$ cat config.mk
export PLATFORM = asap7
export DESIGN_NAME = crack_disp_ctrl
export DESIGN_NICKNAME = d
export VERILOG_FILES = /design/src/rtl/crack_disp_ctrl.sv
export SDC_FILE = /design/constraint.sdc
export NUM_CORES = 1
export LEC_CHECK = 0
export BUFFER_PORTS_ARGS = -buffer_cell BUFx2_ASAP7_75t_R
export CELL_PAD_IN_SITES_DETAIL_PLACEMENT = 0
export CELL_PAD_IN_SITES_GLOBAL_PLACEMENT = 2
export CORE_MARGIN = 0.75
export CORE_UTILIZATION = 40
export CORNER = BC
export CTS_BUF_LIST = BUFx8_ASAP7_75t_R
export DETAILED_ROUTE_END_ITERATION = 8
export PLACE_DENSITY = 0.92
export SYNTH_ARGS = -nofsm -noshare
export SYNTH_HDL_FRONTEND = slang
export SYNTH_SLANG_ARGS = --single-unit
$ cat constraint.sdc
# times in ps, capacitances in fF
create_clock -name clk -period 410 [get_ports clk]
set_input_delay 61.5 -clock clk [delete_from_list [all_inputs] [get_ports clk]]
set_output_delay 61.5 -clock clk [all_outputs]
set_load 1 [all_outputs]
$ cat src/rtl/crack_disp_ctrl.sv
// Downstream controller for the crack key-search engine: launches a search on a
// start edge, waits for the result and shows it on six active-low HEX digits.
module crack_disp_ctrl #(
  parameter int SPIN_DIV    = 25_000_000,
  parameter int ACK_TIMEOUT = 1024
) (
  input  logic        clk,
  input  logic        rst_n,
  input  logic        start,
  output logic        crk_en,
  input  logic        crk_rdy,
  input  logic [23:0] crk_key,
  input  logic        crk_key_valid,
  output logic        busy,
  output logic        done,
  output logic [6:0]  hex0,
  output logic [6:0]  hex1,
  output logic [6:0]  hex2,
  output logic [6:0]  hex3,
  output logic [6:0]  hex4,
  output logic [6:0]  hex5
);

  localparam int SPIN_W = $clog2(SPIN_DIV + 1);
  localparam int TO_W   = $clog2(ACK_TIMEOUT + 1);

  localparam logic [6:0] SEG_BLANK = 7'h7F;
  localparam logic [6:0] SEG_DASH  = 7'b0111111;
  localparam logic [6:0] SEG_E     = 7'b0000110;

  typedef enum logic [2:0] {
    IDLE   = 3'd0,
    LAUNCH = 3'd1,
    ACK    = 3'd2,
    SEARCH = 3'd3,
    SHOW   = 3'd4,
    ERR    = 3'd5
  } state_t;

  state_t            state_r;
  logic              start_q_r;
  logic              arm_r;
  logic              crk_en_r;
  logic              busy_r;
  logic              done_r;
  logic [23:0]       key_r;
  logic              valid_r;
  logic [SPIN_W-1:0] spin_cnt_r;
  logic [2:0]        spin_pos_r;
  logic [TO_W-1:0]   to_cnt_r;
  logic [6:0]        hex_r [6];
  logic              start_edge_s;

  function automatic logic [6:0] hex_font(input logic [3:0] nib);
    logic [6:0] seg;
    case (nib)
      4'h0:    seg = 7'b1000000;
      4'h1:    seg = 7'b1111001;
      4'h2:    seg = 7'b0100100;
      4'h3:    seg = 7'b0110000;
      4'h4:    seg = 7'b0011001;
      4'h5:    seg = 7'b0010010;
      4'h6:    seg = 7'b0000010;
      4'h7:    seg = 7'b1111000;
      4'h8:    seg = 7'b0000000;
      4'h9:    seg = 7'b0010000;
      4'hA:    seg = 7'b0001000;
      4'hB:    seg = 7'b0000011;
      4'hC:    seg = 7'b1000110;
      4'hD:    seg = 7'b0100001;
      4'hE:    seg = 7'b0000110;
      4'hF:    seg = 7'b0001110;
      default: seg = 7'b1111111;
    endcase
    return seg;
  endfunction

  function automatic logic [6:0] spin_seg(input logic [2:0] pos);
    logic [6:0] seg;
    case (pos)
      3'd0:    seg = 7'b1111110;
      3'd1:    seg = 7'b1111101;
      3'd2:    seg = 7'b1111011;
      3'd3:    seg = 7'b1110111;
      3'd4:    seg = 7'b1101111;
      3'd5:    seg = 7'b1011111;
      default: seg = 7'b1111111;
    endcase
    return seg;
  endfunction

  // arm_r stays low until start has been seen low, so a level held through reset never launches
  assign start_edge_s = start & ~start_q_r & arm_r;

  // Handshake sequencer with its registered status outputs, spinner and ack timeout
  always_ff @(posedge clk or negedge rst_n) begin
    if (!rst_n) begin
      state_r    <= IDLE;
      start_q_r  <= 1'b0;
      arm_r      <= 1'b0;
      crk_en_r   <= 1'b0;
      busy_r     <= 1'b0;
      done_r     <= 1'b0;
      key_r      <= 24'h000000;
      valid_r    <= 1'b0;
      spin_cnt_r <= {SPIN_W{1'b0}};
      spin_pos_r <= 3'd0;
      to_cnt_r   <= {TO_W{1'b0}};
    end else begin
      start_q_r <= start;
      if (!start) begin
        arm_r <= 1'b1;
      end
      crk_en_r <= 1'b0;
      case (state_r)
        IDLE: begin
          if (start_edge_s) begin
            state_r <= LAUNCH;
            busy_r  <= 1'b1;
          end
        end
        LAUNCH: begin
          if (crk_rdy) begin
            crk_en_r <= 1'b1;
            state_r  <= ACK;
            to_cnt_r <= {TO_W{1'b0}};
          end
        end
        ACK: begin
          if (!crk_rdy) begin
            state_r    <= SEARCH;
            spin_cnt_r <= {SPIN_W{1'b0}};
            spin_pos_r <= 3'd0;
          end else if (to_cnt_r == TO_W'(ACK_TIMEOUT - 1)) begin
            state_r <= ERR;
            busy_r  <= 1'b0;
          end else begin
            to_cnt_r <= to_cnt_r + TO_W'(1);
          end
        end
        SEARCH: begin
          if (spin_cnt_r == SPIN_W'(SPIN_DIV - 1)) begin
            spin_cnt_r <= {SPIN_W{1'b0}};
            spin_pos_r <= (spin_pos_r == 3'd5) ? 3'd0 : spin_pos_r + 3'd1;
          end else begin
            spin_cnt_r <= spin_cnt_r + SPIN_W'(1);
          end
          if (crk_rdy) begin
            key_r   <= crk_key;
            valid_r <= crk_key_valid;
            state_r <= SHOW;
            busy_r  <= 1'b0;
            done_r  <= 1'b1;
          end
        end
        SHOW, ERR: begin
          if (start_edge_s) begin
            state_r <= LAUNCH;
            busy_r  <= 1'b1;
            done_r  <= 1'b0;
          end
        end
        default: begin
          state_r <= IDLE;
          busy_r  <= 1'b0;
          done_r  <= 1'b0;
        end
      endcase
    end
  end

  // Display registers follow the current state; LAUNCH/ACK keep whatever was last shown
  always_ff @(posedge clk or negedge rst_n) begin
    if (!rst_n) begin
      for (int i = 0; i < 6; i++) begin
        hex_r[i] <= SEG_BLANK;
      end
    end else begin
      case (state_r)
        IDLE: begin
          for (int i = 0; i < 6; i++) begin
            hex_r[i] <= SEG_BLANK;
          end
        end
        SEARCH: begin
          hex_r[0] <= spin_seg(spin_pos_r);
          for (int i = 1; i < 6; i++) begin
            hex_r[i] <= SEG_BLANK;
          end
        end
        SHOW: begin
          for (int i = 0; i < 6; i++) begin
            hex_r[i] <= valid_r ? hex_font(key_r[4*i +: 4]) : SEG_DASH;
          end
        end
        ERR: begin
          hex_r[0] <= SEG_E;
          for (int i = 1; i < 6; i++) begin
            hex_r[i] <= SEG_BLANK;
          end
        end
        LAUNCH, ACK: begin
        end
        default: begin
          for (int i = 0; i < 6; i++) begin
            hex_r[i] <= SEG_BLANK;
          end
        end
      endcase
    end
  end

  assign crk_en = crk_en_r;
  assign busy   = busy_r;
  assign done   = done_r;
  assign hex0   = hex_r[0];
  assign hex1   = hex_r[1];
  assign hex2   = hex_r[2];
  assign hex3   = hex_r[3];
  assign hex4   = hex_r[4];
  assign hex5   = hex_r[5];

endmodule

== After elaboration in Yosys (flattened, before gate mapping) ==
Memories as Yosys holds them, arrays and structs flattened.
Cells that the tools add are included.

* Flip-flop bits (word level): 114
* Bits in read-only memories: 672
* Input bits: 29
* Output and inout port bits: 45
* Word-level logic and storage cells: 103
* Memories: 6

{| class="wikitable"
|+ Memories
! name !! words !! width !! read ports !! clocked after memory_dff !! wr ports !! line !! text
|-
| (name not given) || 16 || 7 || 1 || 0 || 0 || 56 || <nowiki>case (nib)</nowiki>
|-
| (name not given) || 16 || 7 || 1 || 0 || 0 || 56 ||
|-
| (name not given) || 16 || 7 || 1 || 0 || 0 || 56 ||
|-
| (name not given) || 16 || 7 || 1 || 0 || 0 || 56 ||
|-
| (name not given) || 16 || 7 || 1 || 0 || 0 || 56 ||
|-
| (name not given) || 16 || 7 || 1 || 0 || 0 || 56 ||
|}

* Add/sub/neg operators: 3
* Equality and inequality tests: 22
* Multiplexer cells: 35
* Bitwise operators: 5
* Reductions and logical operators: 15

{| class="wikitable"
|+ Operator list
! operator !! count
|-
| $pmux W42 S4 || 1
|-
| $mux W25 || 2
|-
| $pmux W25 S2 || 1
|-
| $mux W7 || 6
|-
| $pmux W6 S6 || 1
|-
| $mux W11 || 3
|-
| $add A25 B1 Y25 const B || 1
|-
| $eq A25 B25 Y1 const B || 1
|-
| $mux W3 || 8
|-
| $pmux W11 S2 || 1
|-
| $ne A2 B2 Y1 const B || 8
|-
| $eq A3 B2 Y1 const B || 4
|-
| $eq A3 B3 Y1 const B || 4
|-
| $pmux W3 S4 || 1
|-
| $add A11 B1 Y11 const B || 1
|-
| $eq A11 B10 Y1 const B || 1
|-
| $mux W1 || 8
|-
| $reduce_and A4 Y1 || 2
|-
| $eq A3 B1 Y1 const B || 2
|-
| $logic_not A3 Y1 || 2
|-
| $pmux W3 S2 || 1
|-
| $reduce_and A3 Y1 || 2
|-
| $reduce_or A3 Y1 || 2
|-
| $reduce_and A5 Y1 || 1
|-
| 10 further kinds || 16
|}

== Logic depth before layout (Yosys ltp) ==
Gate-level depths: netlist (run 1).

* Depth after elaboration: 5
* Mapped depth: 8
* Gate-level depth less buffers: 5

== Worst setup path before layout (run 1) ==
OpenSTA, ideal clock, no wires.

* Kind: input-to-reg
* Start: input crk_rdy
* End: register spin_cnt_r[17]
* Setup time: 14.6 ps
* Arrival time: 220.0 ps
* Required time: 395.4 ps
* Setup slack: 175.4 ps
* Stages: 7
* Buffers on the path: 2
* Path through: BUFx2 AND2x2 OR3x1 BUFx2 OR4x1 XOR2x2 AND2x2

* Cells in the longest elaborated chain, start to end: 2

{| class="wikitable"
|+ RTL lines
! item !! line !! text
|-
| start, declared || 11 || <nowiki>input logic crk_rdy,</nowiki>
|-
| $ne A2 B2 Y1 (no source line) || - ||
|-
| $reduce_and A2 Y1 (no source line) || - ||
|-
| end signal, assigned || 106 || <nowiki>spin_cnt_r <= {SPIN_W{1'b0}};</nowiki>
|-
| end signal, assigned || 132 || <nowiki>spin_cnt_r <= {SPIN_W{1'b0}};</nowiki>
|-
| end signal, assigned || 143 || <nowiki>spin_cnt_r <= {SPIN_W{1'b0}};</nowiki>
|-
| end, declared || 48 || <nowiki>logic [SPIN_W-1:0] spin_cnt_r;</nowiki>
|}

Every way passes these cells.
A chain may end at the register's enable or synchronous reset.

== Final worst setup path (run 1) ==
* Start: register state_r[1]
* End: register key_r[6]

* Cells in the longest elaborated chain, start to end: 2

{| class="wikitable"
|+ RTL lines
! item !! line !! text
|-
| start, declared || 40 || <nowiki>state_t state_r;</nowiki>
|-
| start signal, assigned || 98 || <nowiki>state_r <= IDLE;</nowiki>
|-
| start signal, assigned || 118 || <nowiki>state_r <= LAUNCH;</nowiki>
|-
| start signal, assigned || 125 || <nowiki>state_r <= ACK;</nowiki>
|-
| $eq A3 B2 Y1 || 115 || <nowiki>case (state_r)</nowiki>
|-
| $reduce_and A2 Y1 (no source line) || - ||
|-
| end signal, assigned || 149 || <nowiki>key_r <= crk_key;</nowiki>
|-
| end, declared || 46 || <nowiki>logic [23:0] key_r;</nowiki>
|}

Every way passes these cells.

==> summary.txt, run 1 <==
Global routing
  • Largest net degree at the start of global routing: 51
  • M3 Usage GRT: 0.145
  • First-pass GRT wire length: 3070 um
  • Remaining global-route overflow: 0
  • Global-route usage over all layers: 0.0777
  • M2 Usage GRT: 0.193
  • Top Usage Layer GRT: M2
  • Vias in the first global route: 6268
  • M4 usage: 0.0231

Layout
  • Final net count: 915
  • Area of the multi-input gates: 47.0 sq um
  • Fraction of layout cells with a size suffix above 1: 0.253
  • Inserted Diodes: 0
  • # fillers: 1329
  • Layout Area Growth over Synthesis: 14.0%
  • Final Instance Area: 113 sq um
  • Register Area: 43.2 sq um
  • Util after Layout: 0.460

Synthesis
  • Post-Syn Instances: 735
  • Post-synth top area share: 0.435
  • Most frequent cell after synthesis: DFFASRHQNx1
  • Ys flop type: DFFASRHQNx1
  • Syn_area_per_cell: 0.135 sq um
  • Synth area leaders: DFFASRHQNx1 44%, AO21x1 5.2%, INVx1 4.7%
  • Register area share after synthesis: 0.435
  • Yosys cell types: 40
  • Yosys Warn Count: 1
  • Cell taking the most area after synthesis: DFFASRHQNx1
  • Synth Cell Area: 99.3 sq um
  • Commonest cells in the synthesized netlist: 114 x DFFASRHQNx1, 107 x INVx1, 59 x AO21x1
  • Async set or reset register ratio after synthesis: 1.00
  • #FFs+latches synth: 114

Clock tree
  • CTS buffer count: 17
  • Longest Clk Path Bufs: 2
  • Clock latency on the worst-skew pair: 48 ps
  • CTS Root Cell: BUFx8
  • # Post-CTS Setup Buffers: 0
  • CTS clock-pin slew for the worst setup and hold paths: 11 ps
  • Cts hold-fix bufs: 0
  • Resize count post-CTS: 0
  • H-tree levels: 4
  • Total clock sinks: 114
  • CTS tree: done

Route
  • Via Count: 7095
  • Routed wire length: 1870 um
  • ANT nets after route: 0
  • Vias per cell: 6.99
  • Drt pass-1 iters: 4
  • # DRC: 0
  • Iteration-0 DRC Markers: 194
  • WL per Instance: 1.85 um

Worst hold path
  • Min-Delay Endpoint: start_q_r
  • Min-delay worst type: primary input to flop
  • Worst hold stages: 1
  • Hold Startpoint: start

Worst setup path
  • Reg2reg setup slack: 88 ps
  • CP Data Arrival Time: 363 ps
  • WS Path Type: flop to flop
  • R2R cell count: 5
  • Required time of the critical path: 451 ps
  • Reg-to-Reg End: key_r[6]
  • CP startpoint kind: flop
  • CP max FO: 50
  • Crit Reg-Reg Startpoint: state_r[1]
  • Endpoint type of the worst setup path: flop

Flow run
  • Max Cap Violations: 0

Timing
  • Hold Vio Cnt, Final: 0
  • Worst Skew: 3.34 ps
  • Max Fclk: 3.11 GHz
  • Slew margin rel.: 0.392
  • Max-slew violation count: 0
  • Unrepaired setup endpoints after global routing: false
  • Hold Worst Slack: 14.9 ps
  • Setup tns final: 0 ps
  • Worst-Margin Slew: 195 ps
  • Tmin final: 322 ps
  • Final setup margin: 88.1 ps
  • # setup viols final: 0
  • Final period utilization: 0.785

Floorplan
  • Die Y-Extent: 17.3 um
  • DIE AREA: 298 sq um
  • I/O pin total: 74
  • Cell Rows: 58
  • Core ar.: 246 sq um
  • Initial Util: 0.404
  • Die extent in x: 17.3 um

Place
  • RePlAce Congestion: 0.531
  • Area of placed instances: 109 sq um
  • HPWL Detailed: 1280 um
  • Pre-CTS WS: 105 ps
  • IO Port Bufs: 73

Status
  • Outcome: complete, no violations

Power
  • VDD IR max: 4460 uV
  • Leak: 59.6 nW
  • Pwr dens: 19300 nW/um^2
==> cell families (layout without fill, tap and decap cells) <==
family | after synthesis | after routing | share of synthesized area
compound gates | 195 | 195 | 0.219
simple gates | 239 | 239 | 0.222
xor+xnor | 15 | 15 | 0.0244
buf+inv | 165 | 216 | 0.0913
flops | 114 | 114 | 0.435
other cells | 1 | 114 | 0.000440
fa+ha+maj | 6 | 6 | 0.00793
==> through the flow <==
stage,total power [W],instances
after floorplan,0.00169,848
after global placement,0.00179,983
after detailed placement,0.00180,983
after CTS,0.00219,1015
after global routing,0.00227,1015
final,0.00218,1015
==> final cells by class <==
cell class,instances,area share
Clock buffer,19,0.0294
Clock inverter,13,0.00734
Inverter,107,0.0413
Multi-Input combinational cell,455,0.415
Sequential cell,114,0.382
Tap cell,116,0.0299
Tie cell,114,0.0440
Timing Repair Buffer,77,0.0512
==> worst max-delay path by stage <==
stage	from	endpoint	slack, ps	cells past startpoint
after floorplan	crk_rdy	spin_cnt_r[17]	175	7
after global placement	state_r[1]	key_r[4]	109	5
after detailed placement	state_r[1]	key_r[5]	105	5
after CTS	state_r[1]	key_r[5]	98	5
after global routing	state_r[1]	key_r[5]	77	5
final	state_r[1]	key_r[6]	88	5
==> cell usage in the layout, fill, tap and decap left out, drive strengths merged <==
| cell | n |
|---|---|
| AOI211 | 6 |
| NOR3 | 2 |
| TIEHI | 114 |
| NAND2 | 30 |
| AO21 | 59 |
| OA21 | 26 |
| MAJ | 6 |
| OA22 | 3 |
| INV | 120 |
| AND3 | 35 |
| AND4 | 7 |
| NAND3 | 1 |
| OR5 | 9 |
| AOI21 | 27 |
| NOR2 | 35 |
| AOI22 | 5 |
| XOR2 | 8 |
| AO22 | 7 |
| XNOR2 | 7 |
| OR4 | 25 |
| AOI221 | 1 |
| BUF | 96 |
| AO221 | 3 |
| OR3 | 53 |
| OA211 | 21 |
| AND2 | 24 |
| AO33 | 1 |
| OR2 | 18 |
| OAI21 | 16 |
| AO31 | 1 |
| DFFASRHQN | 114 |
| AO32 | 18 |
| OA31 | 1 |
==> power breakdown <==
group / switching, W / internal [W] / total (W)
sequential: 0.000266 / 0.000566 / 0.000832
clock: 0.000173 / 0.000220 / 0.000394
combinational: 0.000458 / 0.000498 / 0.000955
==> flip-flops by register name (all words and copies together), names as in the netlist <==
register	flops
spin_pos_r	3
state_r	3
spin_cnt_r	25
hex4	7
hex2	7
key_r	24
hex0	7
hex5	7
start_q_r	1
arm_r	1
valid_r	1
hex3	7
busy	1
done	1
crk_en	1
to_cnt_r	11
hex1	7
==> per-layer routing <==
| layer | wire [um] | vias to the layer above |
|---|---|---|
| M4 | 134 | 54 |
| M6 | 0 | 0 |
| M2 | 785 | 4009 |
| M5 | 51 | 0 |
| M7 | 0 | - |
| M3 | 903 | 321 |
| M1 | - | 2711 |
==> worst max-delay path: stages (launching register included) <==
cell and delay [ps]:
DFFASRHQNx1 67, INVx1 37, AND3x1 59, AND2x2 78
NOR2x1 20, AO21x1 20
Power figures use the tool's default switching activity.
==> inputs of run 2 (changes only) <==
--- a/config.mk
+++ b/config.mk
@@ -5,15 +5,16 @@
 export SDC_FILE = /design/constraint.sdc
 export NUM_CORES = 1
 export LEC_CHECK = 0
+export ABC_AREA = 1
 export BUFFER_PORTS_ARGS = -buffer_cell BUFx2_ASAP7_75t_R
 export CELL_PAD_IN_SITES_DETAIL_PLACEMENT = 0
 export CELL_PAD_IN_SITES_GLOBAL_PLACEMENT = 2
 export CORE_MARGIN = 0.75
-export CORE_UTILIZATION = 40
+export CORE_UTILIZATION = 37
 export CORNER = BC
 export CTS_BUF_LIST = BUFx8_ASAP7_75t_R
 export DETAILED_ROUTE_END_ITERATION = 8
-export PLACE_DENSITY = 0.92
+export PLACE_DENSITY = 0.9
 export SYNTH_ARGS = -nofsm -noshare
 export SYNTH_HDL_FRONTEND = slang
 export SYNTH_SLANG_ARGS = --single-unit
==> constraint.sdc (replaced) <==
# times in ps, capacitances in fF
create_clock -name clk -period 290 [get_ports clk]
set_input_delay 43.5 -clock clk [delete_from_list [all_inputs] [get_ports clk]]
set_output_delay 43.5 -clock clk [all_outputs]
set_load 1 [all_outputs]
==> run 2 against run 1 <==
  * Flip-flop and latch count unchanged
  * Die area rose by 16%
  * First-iteration DRC count shrank 58%
  * Critical path type unchanged
  * Largest power group unchanged
==> summary.txt, run 2 <==
Timing
  • Worst-Margin Slew: 94.3 ps (-100 ps)
  • Setup tns final: 0 ps (unchanged)
  • Hold Worst Slack: 6.31 ps (-8.54 ps)
  • Max Fclk: 4.07 GHz (+31%)
  • Unrepaired setup endpoints after global routing: false
  • Final period utilization: 0.846 (+0.0612)
  • Max-slew violation count: 0 (unchanged)
  • Slew margin rel.: 0.705 (+0.314)
  • Hold Vio Cnt, Final: 0 (unchanged)
  • Worst Skew: 3.88 ps (+0.541 ps)
  • # setup viols final: 0 (unchanged)
  • Tmin final: 245 ps (-76.5 ps)

Clock tree
  • CTS buffer count: 17 (unchanged)
  • CTS Root Cell: BUFx8
  • CTS clock-pin slew for the worst setup and hold paths: 14 ps (+2 ps)
  • CTS tree: done
  • Total clock sinks: 114 (unchanged)
  • Clock latency on the worst-skew pair: 49 ps (about the same)
  • Longest Clk Path Bufs: 2 (unchanged)
  • H-tree levels: 4 (unchanged)
  • # Post-CTS Setup Buffers: 0 (unchanged)

Global routing
  • Largest net degree at the start of global routing: 43 (-16%)
  • Remaining global-route overflow: 0 (unchanged)
  • Global-route usage over all layers: 0.0781 (+0.000422)
  • First-pass GRT wire length: 3470 um (+13%)
  • Vias in the first global route: 7067 (+13%)

Layout
  • Final Instance Area: 124 sq um (+9.6%)
  • Biggest regs: spin_cnt_r (25), key_r (24), to_cnt_r (11)
  • Commonest cells after routing, fill and taps aside: 132 x INVx1, 114 x DFFASRHQNx1, 114 x TIEHIx1, 98 x NAND2x1, 96 x NOR2x1
  • Inserted Diodes: 0 (unchanged)
  • Final net count: 1037 (+13%)
  • Largest register FFs: 25 (unchanged)
  • Util after Layout: 0.436 (-0.0243)
  • Fraction of layout cells with a size suffix above 1: 0.226 (-0.0260)
  • Layout Area Growth over Synthesis: 15.3%
  • Leading cell type in the layout, fill and taps excluded: INVx1
  • Most flop-heavy register: spin_cnt_r
  • Fin cells: 1144 (+13%)

Worst setup path
  • Most common cell on crit path: NOR2x2
  • Reg2reg setup slack: 45 ps (-44 ps)
  • Crit-path cells: INVx2, NOR2x2, NAND2x2, NOR2x2, BUFx3, NOR2x1, AO21x1
  • CP Data Arrival Time: 279 ps (-84 ps)
  • CP startpoint kind: flop
  • CP max FO: 15 (-70%)
  • Required time of the critical path: 324 ps (-128 ps)
  • CP startpoint: state_r[2]
  • CP max stage delay: 67 ps (-11 ps)
  • Endpoint type of the worst setup path: flop
  • WS Path Type: flop to flop
  • Cell family with most CP delay: simple AND/OR/NAND/NOR gates
  • Crit Reg-Reg Startpoint: state_r[2]
  • Number of buffers and inverters on the critical path: 2 (+1)
  • Slowest CP cell: DFFASRHQNx1

Floorplan
  • Die Y-Extent: 18.6 um (+7.5%)
  • Die extent in x: 18.6 um (+7.5%)
  • I/O pin total: 74 (unchanged)
  • Core ar.: 285 sq um (+16%)
  • Cell Rows: 62 (+6.9%)
  • Initial Util: 0.378 (-0.0258)
  • DIE AREA: 344 sq um (+16%)

Place
  • Area of placed instances: 120 sq um (+9.8%)
  • Placed insts: 1111 (+13%)
  • RePlAce Congestion: 0.533 (+0.26%)
  • HPWL Detailed: 1580 um (+23%)
  • IO Port Bufs: 73 (unchanged)

Power
  • VDD IR max: 7900 uV (+77%)
  • Pwr dens: 27300 nW/um^2 (+42%)
  • Leak: 64.0 nW (+7.4%)

Route
  • Vias per cell: 6.58 (-5.9%)
  • Iteration-0 DRC Markers: 82 (-58%)
  • Routed length on M2: 867 um (+10%)
  • Drt pass-1 iters: 2 (-2)
  • WL M4: 157 um (+17%)
  • Routed wire length: 2130 um (+14%)
  • WL per Instance: 1.87 um (+1.0%)
  • Wire length on M3: 1070 um (+18%)
  • ANT nets after route: 0 (unchanged)
  • Via Count: 7527 (+6.1%)
  • # DRC: 0 (unchanged)

Synthesis
  • Syn_area_per_cell: 0.131 sq um (-3.4%)
  • Yosys Warn Count: 1 (unchanged)
  • Register area share after synthesis: 0.402 (-0.0334)
  • Synth Cell Area: 108 sq um (+8.3%)
  • Yosys cell types: 36 (-10%)
  • Most frequent cell after synthesis: INVx1
  • Post-Syn Instances: 824 (+12%)
  • Cell taking the most area after synthesis: DFFASRHQNx1
  • Post-synth top area share: 0.402 (-0.0334)
  • Synth area leaders: DFFASRHQNx1 40%, NAND2x1 8.0%, NOR2x1 7.8%
  • Ys flop type: DFFASRHQNx1
  • Async set or reset register ratio after synthesis: 1.00 (unchanged)
  • #FFs+latches synth: 114 (unchanged)
  • Commonest cells in the synthesized netlist: 130 x INVx1, 114 x DFFASRHQNx1, 98 x NAND2x1

Worst hold path
  • Min-delay worst type: primary input to flop
  • Hold Startpoint: crk_key[10]

Flow run
  • Max Cap Violations: 0 (unchanged)

Status
  • Outcome: complete, no violations
[run 2: cell count changes after synthesis, moves of 9 or more]
cell	before	now
BUFx2	51	23
OR4x1	22	12
OR3x1	51	4
NAND3x1	1	14
OA211x2	21	4
OR2x2	17	2
NOR2x1	35	96
AO21x1	59	69
OA21x2	26	39
NAND2x1	30	98
OR5x1	9	0
AO32x1	18	5
INVx1	107	130
OAI21x1	16	40
[run 2: per-stage QoR]
step	total power (W)	setup WS (ps)
2_1_floorplan	0.00261	80.5
3_3_place_gp	0.00284	50.3
3_5_place_dp	0.00285	47.2
4_1_cts	0.00341	46.6
5_1_grt	0.00353	35.2
6_report	0.00339	44.6
[run 2: repair_timing]
item / in CTS / in global routing
hold buffers: 1 / 1
hold endpoints to repair: 1 / 1
resized for setup: 0 / 0
[run 2: worst reg2reg max path, delay by kind of cell, from the launching register on]
| kind | cells | stage delay [ps] |
|---|---|---|
| flip-flops | 1 | 67 |
| buffers and inverters | 2 | 57 |
| AO/OA/AOI/OAI | 1 | 12 |
| AND/OR/NAND/NOR | 4 | 97 |
[run 2: per-layer routing]
layer  part of all wire  GRT usage  vias to the layer above
M1                    -          -                     2912
M2                 0.41      0.181                     4230
M3                 0.50      0.160                      335
M4                0.074     0.0224                       50
M5                0.020     0.0168                        0
M6                    0          0                        0
M7                    0          0                        -
[run 2: final timing paths]
check	depth (start not counted)	end
setup / recovery	7	key_r[5]
min in group asynchronous	2	spin_cnt_r[19]
hold reg to reg	1	arm_r
setup reg to reg	7	key_r[5]
max in group asynchronous	3	hex1[3]
hold / removal	2	key_r[10]
[run 2: power by group]
group          internal, W  switching (W)  leakage (nW)
clock             0.000311       0.000250          3.41
sequential        0.000833       0.000292          13.2
combinational     0.000711       0.000993          47.4
total              0.00186        0.00154          64.0
[run 2: cell type report]
| cell class | instances | area, sq um |
|---|---|---|
| Fill cell | 1530 | 161 |
| Multi-Input combinational cell | 538 | 55.3 |
| Sequential cell | 114 | 43.2 |
| Timing Repair Buffer | 88 | 6.79 |
| Inverter | 135 | 6.05 |
| Tie cell | 114 | 4.99 |
| Tap cell | 124 | 3.62 |
| Clock buffer | 19 | 3.32 |
| Clock inverter | 12 | 0.816 |
[run 2: cell families (layout without fill, tap and decap cells)]
logic type | after synthesis | after routing | share of synthesized area
compound gates | 215 | 215 | 0.219
xor+xnor | 11 | 11 | 0.0164
buf+inv | 171 | 254 | 0.0840
flops | 114 | 114 | 0.402
other cells | 1 | 114 | 0.000407
simple gates | 312 | 312 | 0.278
==> inputs of run 3 (changes only) <==
--- a/config.mk
+++ b/config.mk
@@ -10,11 +10,11 @@
 export CELL_PAD_IN_SITES_DETAIL_PLACEMENT = 0
 export CELL_PAD_IN_SITES_GLOBAL_PLACEMENT = 2
 export CORE_MARGIN = 0.75
-export CORE_UTILIZATION = 37
+export CORE_UTILIZATION = 40
 export CORNER = BC
 export CTS_BUF_LIST = BUFx8_ASAP7_75t_R
 export DETAILED_ROUTE_END_ITERATION = 8
-export PLACE_DENSITY = 0.9
+export PLACE_DENSITY = 0.92
 export SYNTH_ARGS = -nofsm -noshare
 export SYNTH_HDL_FRONTEND = slang
 export SYNTH_SLANG_ARGS = --single-unit
==> constraint.sdc (replaced) <==
# times in ps, capacitances in fF
create_clock -name clk -period 230 [get_ports clk]
set_input_delay 34.5 -clock clk [delete_from_list [all_inputs] [get_ports clk]]
set_output_delay 34.5 -clock clk [all_outputs]
set_load 1 [all_outputs]
==> run 3 against run 2 <==
  * Flip-flop and latch count is the same
  * Register-to-register slack lost 34 ps
  * Final cell count grew 3.1%
  * Via count grew 0.85%
  * Highest routed layer unchanged
  * Non-clock buffer count grew 39
  * Largest power group unchanged
  * Critical path type unchanged
==> summary.txt, run 3 (synthesis gave the netlist of run 2 again) <==
Power
  • Tot Pwr: 0.00435 W (+28%)
  • Leak: 66.9 nW (+4.5%)
  • Combinational share of power: 0.513 (+0.010)
  • VDD IR max: 13300 uV (+68%)
  • Pwr dens: 34200 nW/um^2 (+25%)
  • Flop pwr share: 0.321 (-0.011)
  • Clk pwr share: 0.166 (about the same)
  • Net Sw Power: 0.00194 W (+26%)
  • Internal power: 0.00241 W (+30%)
  • Switching Share: 0.445 (-0.00741)

Global routing
  • Global-route usage over all layers: 0.0826 (+0.00451)
  • Remaining global-route overflow: 0 (unchanged)
  • First-pass GRT wire length: 3470 um (about the same)
  • Vias in the first global route: 7145 (+1.1%)
  • Largest net degree at the start of global routing: 33 (-23%)

Layout
  • Inserted Diodes: 0 (unchanged)
  • Biggest regs: spin_cnt_r (25), key_r (24), to_cnt_r (11)
  • Layout Area Growth over Synthesis: 18.4%
  • Leading cell type in the layout, fill and taps excluded: INVx1
  • Commonest cells after routing, fill and taps aside: 131 x INVx1, 114 x DFFASRHQNx1, 114 x TIEHIx1, 98 x NAND2x1, 97 x BUFx2
  • Util after Layout: 0.480 (+0.0446)
  • # fillers: 1441 (-5.8%)
  • Largest register FFs: 25 (unchanged)
  • Fraction of layout cells with a size suffix above 1: 0.256 (+0.0294)
  • Final net count: 1076 (+3.8%)
  • Most flop-heavy register: spin_cnt_r

Worst setup path
  • R2R cell count: 7 (unchanged)
  • Slowest CP cell: DFFASRHQNx1
  • CP startpoint kind: flop
  • Required time of the critical path: 263 ps (-61 ps)
  • CP max stage delay: 62 ps (-5 ps)
  • CP Data Arrival Time: 252 ps (-27 ps)
  • WS Path Type: flop to flop
  • Crit-path cells: NOR2x2, NAND2x2, INVx1, BUFx3, AND3x1, OAI21x1, AO21x1
  • CP max FO: 12 (-3)
  • Endpoint type of the worst setup path: flop

Clock tree
  • CTS tree: done
  • CTS buffer count: 17 (unchanged)
  • # Post-CTS Setup Buffers: 0 (unchanged)
  • Total clock sinks: 114 (unchanged)
  • CTS Root Cell: BUFx8
  • Clock latency on the worst-skew pair: 49 ps (about the same)
  • CTS clock-pin slew for the worst setup and hold paths: 11 ps (-2 ps)
  • Cts hold-fix bufs: 21 (+20)
  • Resize count post-CTS: 0 (unchanged)
  • Longest Clk Path Bufs: 2 (unchanged)
  • H-tree levels: 4 (unchanged)

Worst hold path
  • Min-delay worst type: primary input to flop
  • Worst hold stages: 2 (unchanged)

Flow run
  • Max Cap Violations: 0 (unchanged)

Place
  • IO Port Bufs: 73 (unchanged)
  • RePlAce Congestion: 0.549 (+3.0%)
  • HPWL Detailed: 1570 um (-0.13%)

Timing
  • Max-slew violation count: 0 (unchanged)
  • Final period utilization: 0.953 (+0.106)
  • Slew margin rel.: 0.709 (+0.00347)
  • Unrepaired setup endpoints after global routing: false
  • Tmin final: 219 ps (-26.3 ps)
  • Hold Vio Cnt, Final: 0 (unchanged)
  • Max Fclk: 4.56 GHz (+12%)
  • Worst-Margin Slew: 93.2 ps (-1.11 ps)
  • # setup viols final: 0 (unchanged)
  • Setup tns final: 0 ps (unchanged)
  • Worst Skew: 3.68 ps (-0.200 ps)
  • Hold Worst Slack: 1.26 ps (-5.05 ps)

Status
  • Outcome: complete, no violations

Route
  • WL per Instance: 1.78 um (-4.4%)
  • Via Count: 7591 (+0.85%)
  • Iteration-0 DRC Markers: 134 (+63%)
  • Routed wire length: 2100 um (-1.5%)
  • Drt pass-1 iters: 3 (+1)
  • # DRC: 0 (unchanged)
  • Vias per cell: 6.44 (-2.1%)
  • ANT nets after route: 0 (unchanged)

Floorplan
  • I/O pin total: 74 (unchanged)
  • Die Y-Extent: 17.9 um (-3.5%)
  • Core ar.: 265 sq um (-6.9%)
  • Initial Util: 0.406 (+0.0281)
  • Die extent in x: 17.9 um (-3.5%)
  • DIE AREA: 320 sq um (-6.9%)
  • Cell Rows: 60 (-3.2%)
-- run 3: worst paths after layout --
| check | start | endpoint | slack (ps) |
|---|---|---|---|
| min in group asynchronous | rst_n | key_r[15] | 6 |
| min reg2reg | arm_r | arm_r | 38 |
| max in group asynchronous | rst_n | to_cnt_r[9] | 131 |
| max reg2reg | state_r[2] | hex0[1] | 11 |
| min | crk_key[0] | key_r[0] | 1 |
| max | state_r[2] | hex0[1] | 11 |
-- run 3: critical path, delay by kind of cell, from the launching register on --
family                 cells  cell delay (ps)
buffers and inverters      2               65
AND/OR/NAND/NOR            3               57
flip-flops                 1               62
AO/OA/AOI/OAI              2               19
-- run 3: area by class of cell --
class                      count  area [sq um]  area share
clock buffer                  20          3.50      0.0275
clock inverter                11         0.758     0.00595
inverter                     135          6.05      0.0475
multi-input combinational    538          55.3       0.434
sequential                   114          43.2       0.339
tap                          120          3.50      0.0275
tie                          114          4.99      0.0392
timing repair buffer         127          10.0      0.0789
-- run 3: power groups by stage --
stage               clock (W)  sequential, W  combinational [W]
floorplan                   0        0.00128            0.00201
global placement            0        0.00141            0.00223
detailed placement          0        0.00141            0.00223
CTS                  0.000729        0.00140            0.00224
global route         0.000754        0.00142            0.00235
finish               0.000721        0.00140            0.00223
-- run 3: per-stage QoR --
step | setup slack (ps) | cell area (sq um) | std cells
floorplan | 20.5 | 113 | 937
global placement | 14.8 | 121 | 1123
detailed placement | 12.1 | 121 | 1123
CTS | 9.81 | 127 | 1175
global route | 1.55 | 127 | 1179
finish | 10.9 | 127 | 1179
-- run 3: layer usage --
metal  global-route usage  wire [um]  part of all wire
M2                  0.201        889              0.42
M3                  0.168       1050              0.50
M5                 0.0123         25             0.012
M6                      0          0                 0
M4                 0.0227        141             0.067
M7                      0          0                 0
